--- src/rtl/norm_pkg.sv ---
// rtl/norm_pkg.sv - shared width helpers, FSM states and saturation limit for the layer-norm stages
package norm_pkg;

  localparam int DEF_IL = 4;
  localparam int DEF_FL = 16;

  function automatic int calc_w(input int il, input int fl);
    return il + fl;
  endfunction

  function automatic int calc_acc_w(input int il, input int fl);
    return 2 * (il + fl) + 4;
  endfunction

  function automatic longint unsigned max_pos(input int w);
    return (64'd1 << (w - 1)) - 64'd1;
  endfunction

  localparam longint unsigned MAX_POS = max_pos(calc_w(DEF_IL, DEF_FL));

  typedef enum logic [1:0] {IDLE, ACCUM, DIVIDE, DONE} state_e;

endpackage

--- src/rtl/seq_divider.sv ---
// rtl/seq_divider.sv - restoring unsigned divider, one quotient bit per cycle, MSB first
module seq_divider #(
  parameter int DW = 44
) (
  input  logic          clk,
  input  logic          rst_n,
  input  logic          load,
  input  logic [DW-1:0] dividend,
  input  logic [3:0]    divisor,
  output logic [DW-1:0] quotient,
  output logic          ready
);
  localparam int CW = $clog2(DW);

  logic [DW-1:0] quot_q, quot_d, src_quot;
  logic [3:0]    rem_q, rem_d, dsr_q, dsr_d, src_rem, src_dsr, step_rem;
  logic [4:0]    trial;
  logic          step_bit;
  logic [CW-1:0] cnt_q, cnt_d;
  logic          ready_q, ready_d;

  // The load cycle already retires the first quotient bit, so DW bits finish DW-1 cycles later.
  always_comb begin
    src_rem  = load ? 4'd0 : rem_q;
    src_quot = load ? dividend : quot_q;
    src_dsr  = load ? divisor : dsr_q;
    trial    = {src_rem, src_quot[DW-1]};
    step_bit = (trial >= {1'b0, src_dsr});
    step_rem = step_bit ? 4'(trial - {1'b0, src_dsr}) : trial[3:0];

    rem_d   = rem_q;
    quot_d  = quot_q;
    dsr_d   = dsr_q;
    cnt_d   = cnt_q;
    ready_d = ready_q;
    if (load) begin
      rem_d   = step_rem;
      quot_d  = {src_quot[DW-2:0], step_bit};
      dsr_d   = divisor;
      cnt_d   = CW'(DW - 1);
      ready_d = 1'b0;
    end else if (cnt_q != '0) begin
      rem_d   = step_rem;
      quot_d  = {src_quot[DW-2:0], step_bit};
      cnt_d   = cnt_q - 1'b1;
      ready_d = (cnt_q == CW'(1));
    end
  end

  always_ff @(posedge clk) begin
    if (!rst_n) begin
      rem_q   <= '0;
      quot_q  <= '0;
      dsr_q   <= '0;
      cnt_q   <= '0;
      ready_q <= 1'b0;
    end else begin
      rem_q   <= rem_d;
      quot_q  <= quot_d;
      dsr_q   <= dsr_d;
      cnt_q   <= cnt_d;
      ready_q <= ready_d;
    end
  end

  assign quotient = quot_q;
  assign ready    = ready_q;

endmodule

--- src/rtl/variance_seq.sv ---
// rtl/variance_seq.sv - population variance of a batch vector: one element per cycle, then a serial divide
module variance_seq
  import norm_pkg::*;
#(
  parameter int IL   = DEF_IL,
  parameter int FL   = DEF_FL,
  parameter int size = 16
) (
  input  logic                       clk,
  input  logic                       rst_n,
  input  logic                       start,
  input  logic [size-1:0][IL+FL-1:0] batch,
  input  logic [IL+FL-1:0]           mean_in,
  input  logic [3:0]                 num,
  output logic [IL+FL-1:0]           var_out,
  output logic                       busy,
  output logic                       done
);
  localparam int W     = calc_w(IL, FL);
  localparam int ACC_W = calc_acc_w(IL, FL);
  // MAX_POS covers the datapath format; any other format derives its own limit.
  localparam logic [ACC_W-1:0] SAT = (W == calc_w(DEF_IL, DEF_FL)) ? ACC_W'(MAX_POS)
                                                                    : ACC_W'(max_pos(W));

  state_e                    state_q, state_d;
  logic [size-1:0][W-1:0]    batch_q, batch_d;
  logic [W-1:0]              mean_q, mean_d, var_q, var_d;
  logic [3:0]                num_q, num_d, idx_q, idx_d;
  logic [ACC_W-1:0]          acc_q, acc_d, sq_acc, quot;
  logic                      done_q, done_d, busy_q, busy_d;
  logic                      div_load, div_ready;
  logic [W:0]                diff;
  logic signed [2*W+1:0]     diff_x;
  logic [2*W+1:0]            sq;

  always_comb begin
    diff   = {batch_q[idx_q][W-1], batch_q[idx_q]} - {mean_q[W-1], mean_q};
    diff_x = {{(W+1){diff[W]}}, diff};
    sq     = diff_x * diff_x;
    sq_acc = ACC_W'(sq >> FL);

    state_d  = state_q;
    batch_d  = batch_q;
    mean_d   = mean_q;
    num_d    = num_q;
    idx_d    = idx_q;
    acc_d    = acc_q;
    var_d    = var_q;
    done_d   = 1'b0;
    div_load = 1'b0;
    case (state_q)
      IDLE: if (start) begin
        batch_d = batch;
        mean_d  = mean_in;
        num_d   = num;
        acc_d   = '0;
        idx_d   = '0;
        state_d = (num == 4'd0) ? DONE : ACCUM;
      end
      ACCUM: begin
        acc_d = acc_q + sq_acc;
        idx_d = idx_q + 4'd1;
        if (idx_q == num_q - 4'd1) begin
          state_d  = DIVIDE;
          div_load = 1'b1;
        end
      end
      DIVIDE: if (div_ready) state_d = DONE;
      DONE: begin
        state_d = IDLE;
        done_d  = 1'b1;
        if (num_q == 4'd0) var_d = '0;
        else               var_d = (quot > SAT) ? SAT[W-1:0] : quot[W-1:0];
      end
      default: state_d = IDLE;
    endcase
    busy_d = (state_d != IDLE);
  end

  always_ff @(posedge clk) begin
    if (!rst_n) begin
      state_q <= IDLE;
      batch_q <= '0;
      mean_q  <= '0;
      num_q   <= '0;
      idx_q   <= '0;
      acc_q   <= '0;
      var_q   <= '0;
      done_q  <= 1'b0;
      busy_q  <= 1'b0;
    end else begin
      state_q <= state_d;
      batch_q <= batch_d;
      mean_q  <= mean_d;
      num_q   <= num_d;
      idx_q   <= idx_d;
      acc_q   <= acc_d;
      var_q   <= var_d;
      done_q  <= done_d;
      busy_q  <= busy_d;
    end
  end

  seq_divider #(.DW(ACC_W)) u_div (
    .clk      (clk),
    .rst_n    (rst_n),
    .load     (div_load),
    .dividend (acc_d),
    .divisor  (num_q),
    .quotient (quot),
    .ready    (div_ready)
  );

  assign var_out = var_q;
  assign busy    = busy_q;
  assign done    = done_q;

endmodule

--- config.mk ---
export PLATFORM = ihp-sg13g2
export DESIGN_NAME = variance_seq
export DESIGN_NICKNAME = d
export VERILOG_FILES = /design/src/rtl/norm_pkg.sv /design/src/rtl/seq_divider.sv /design/src/rtl/variance_seq.sv
export SDC_FILE = /design/constraint.sdc
export NUM_CORES = 2
export LEC_CHECK = 0
export BUFFER_PORTS_ARGS = -buffer_cell sg13g2_buf_2
export CAP_MARGIN = 5
export CORE_ASPECT_RATIO = 2
export CORE_MARGIN = 30
export CORE_UTILIZATION = 55
export CTS_BUF_LIST = sg13g2_buf_4
export CTS_CLUSTER_SIZE = 5
export DETAILED_ROUTE_END_ITERATION = 7
export PLACE_DENSITY_LB_ADDON = 0.12
export SETUP_SLACK_MARGIN = 0.2
export SYNTH_ARGS = -nofsm -noshare
export SYNTH_HDL_FRONTEND = slang
export SYNTH_SLANG_ARGS = --single-unit
--- constraint.sdc ---
create_clock -name clk -period 15.3 [get_ports clk]
set_input_delay 1.53 -clock clk [delete_from_list [all_inputs] [get_ports clk]]
set_output_delay 1.53 -clock clk [all_outputs]
set_load 0.005 [all_outputs]
==> run summary <==
The remaining routing DRC violations is 0. Count of unique library cells instantiated by Yosys: 44. The fraction of Metal4 tracks used by global routing is 6.068%.

The multi-input combinational cells in the finished layout cover a total of 69660 um^2. Total clock buffers created by CTS: 112. The count of buffers inserted at the top-level ports came out at 367. The number of storage elements in the synthesis netlist works out to 474. The synthesized netlist devotes 10.61% of its cell area to XOR and XNOR gates. Master of the slowest instance on the critical path: nor3_1. TritonCTS built the clock tree. The wire-length estimate of the detail-placed layout is 264700 um. Post-route antenna net violation count: 0. Compared with the post-synthesis result, the final layout area differs by 0.5532%. The detail-routed via count per cell was 7.181; the hold-fix buffer count after cts was 0. After detailed routing, the average wire length per cell comes to 36.92 um. The aggregate negative setup slack is 0 ps. The logs give 0 for the total setup violations reported at the end of the flow and 13170 ps for the arrival time of the worst setup path.

The final period utilization was 83.67%. Ranked by instance count, the synthesized netlist is headed by buf_1 (653), nand2_1 (620), o21ai_1 (614). The logs give 17.73% for the Metal3 track demand over resource and 369 for the boundary pin count. By instance count, the leading cell after synthesis is buf_1. The final-report max-slew violation count was 0; the time the final worst path needs with I/O delays and setup was 12800 ps. The biggest area consumer among synthesized cells is dfrbpq_1. The number of gates resized after CTS was 0. For this configuration, the core starts out at a cell density of 55.40%. The final layout contains routed wiring with a total length of 309000 um.

The clock-pin slew of the registers on the worst-case setup and hold paths is 40 ps. The largest driver fanout on the critical path was 8; the total global routing overflow was 0. Setup repair after global routing left no endpoint under its margin.

The cell area after synthesis was 105500 um^2; the number of violations of the max-capacitance limit was 0. The run gives 251200 um^2 as the floorplan die area. For the violation count after the first detailed-route iteration, the log shows 6238.

After synthesis, the cell types taking the most area are dfrbpq_1 (22%), mux2_1 (9.6%), xnor2_1 (8.2%). For the sequential standard cell area, the log shows 23220 um^2. The tools report the area of the core as 190500 um^2. The clock reaches the later pin of the worst-skew pair after 510 ps. The run gives 0 as the buffers inserted during post-CTS setup optimization. The global-route wire length before repair was 437400 um. The width of the die is 369.7 um, and the via count of the first global-routing pass is 53919. Type of element launching the critical path: a flip-flop. The root buffer cell chosen for the clock tree is buf_4. H-tree depth: 4. The most used cell along the critical path was xnor2_1.

First-pass iteration count of the detailed router: 5. The worst setup path is of the flip-flop to flip-flop kind. In this run the vertical extent of the chip is 679.4 um. The required time of the worst setup path is 15670 ps, and the transition at the pin with the smallest max-transition slack is 1535 ps. The delay of the slowest cell on the worst path was 630 ps. The primary flip-flop cell chosen by synthesis mapping is dfrbpq_1.

The flow ran to the end, but the final reports show violations. The Metal2 routing resource usage after global routing was 40.76%. The synthesized netlist devotes 25.92% of its cell area to simple gates.

STA classifies the critical path endpoint as a flip-flop. Of the cells placed in the final design, the portion with a size suffix greater than 1 is 6.754%. For the clock skew after layout, the log shows 23.99 ps.

Measured against the total synthesized area, the mux share comes to 11.84%. Final-stage net count: 8713. The number of instances in the synthesized netlist is 8055, and the synthesized area divided by synthesized cell count is 13.10 um^2.

The main combinational cell family by area after synthesis is simple AND/OR/NAND/NOR gates. In this run the core area contains 163 standard-cell rows. The synthesized-area fraction occupied by ao, oa, aoi and oai cells works out to 17.65%. The max-fanout violation count was 1; the total track usage was 15.41%. For this run, the top clock speed supported by timing is 0.07811 GHz. Number of fillers in the final layout: 11232.

The run gives 474 as the TritonCTS sink count. The maximum number of pins on one net before global-route repair came out at 17. Of the synthesized area, sequential elements account for 22.01%.

The number of well taps came out at 0. After synthesis, the largest area contributor takes up 22.01% of total cell area. The checks that failed: max-fanout violations.

The clock passes through at most 3 buffers. The routed layout has 60096 vias. The worst pin sits at a relative slew slack of 38.79%. After global routing, the most crowded layer is Metal2.

The logs give 0 for the number of failing hold endpoints at the final stage and 2 for the initial antenna violation count. Worst hold-check path type: flip-flop to flip-flop. The total of warnings raised by yosys is 1, and the global placer's final weighted congestion is 0.6720.
==> worst max-delay path: cells and delay by family (launching register included) <==
family	cells	cell delay (ps)
AO/OA/AOI/OAI	18	3510
AND/OR/NAND/NOR	13	2740
XOR/XNOR	13	2670
buffers and inverters	10	2520
multiplexers	4	890
flip-flops	1	280
==> cell families (layout without fill, tap and decap cells) <==
kind of cell,after synthesis,after routing
other,2,478
and+or+nand+nor,3052,3052
buffers and inverters,1334,1172
AOI/OAI and AO/OA,1802,1802
xor gates and xnor gates,771,771
muxes,620,620
DFF,474,474
==> area by class of cell <==
class | count | area share [%]
antenna | 3 | 0.01539
inverter | 133 | 0.6857
clock inverter | 1 | 0.005130
multi-input combinational | 6245 | 65.66
tie | 475 | 3.249
sequential | 474 | 21.89
clock buffer | 113 | 1.546
timing repair buffer | 925 | 6.956
==> layout by cell type, fill, tap and decap left out, types with 186 or more instances in the layout <==
cell type    n
nand2_1    620
nand3_1    270
and2_1     530
nor2_1     570
a21o_1     245
nor3_1     233
mux2_1     557
xnor2_1    595
tiehi      474
o21ai_1    614
a221oi_1   186
dfrbpq_1   474
buf_2      368
a21oi_1    585
buf_1      557
==> per-layer routing <==
layer	wire length [um]	vias up	share of wire (%)
Metal1	-	28105	-
Metal2	151700	27546	49
Metal3	101500	4270	33
Metal4	54910	175	18
Metal5	886	-	0.29
==> metrics by stage <==
stage                     cells  utilization [%]  instance area, um^2  setup WS (ps)  hold WS, ps
after global placement     8252            54.84               104400           2903        284.8
after CTS                  8366            55.70               106100           2655        301.4
after detailed placement   8252            54.84               104400           2667        289.3
after floorplan            8528                -               109000           7665        277.4
after global routing       8368            55.71               106100           1647        320.7
final                      8369            55.71               106100           2498        298.2
==> registers in the layout, indices dropped and copies added (netlist names) <==
name,cells
u_div.cnt_q,6
mean_q,20
u_div.ready,1
num_q,4
u_div.quotient,44
done,1
busy,1
batch_q,320
u_div.rem_q,4
state_q,2
u_div.dsr_q,4
acc_q,44
idx_q,4
var_out,19
==> final timing paths <==
path	from	endpoint	slack (ps)	cells after the start
hold / removal	var_out[18]	var_out[18]	300	2
setup reg to reg	idx_q[2]	u_div.quotient[43]	2500	58
hold reg to reg	var_out[18]	var_out[18]	300	2
setup / recovery	idx_q[2]	u_div.quotient[43]	2500	58
Power is left out: the tool's default activity adds up to more than one toggle a clock period on the data nets, which glitch-free logic cannot reach.
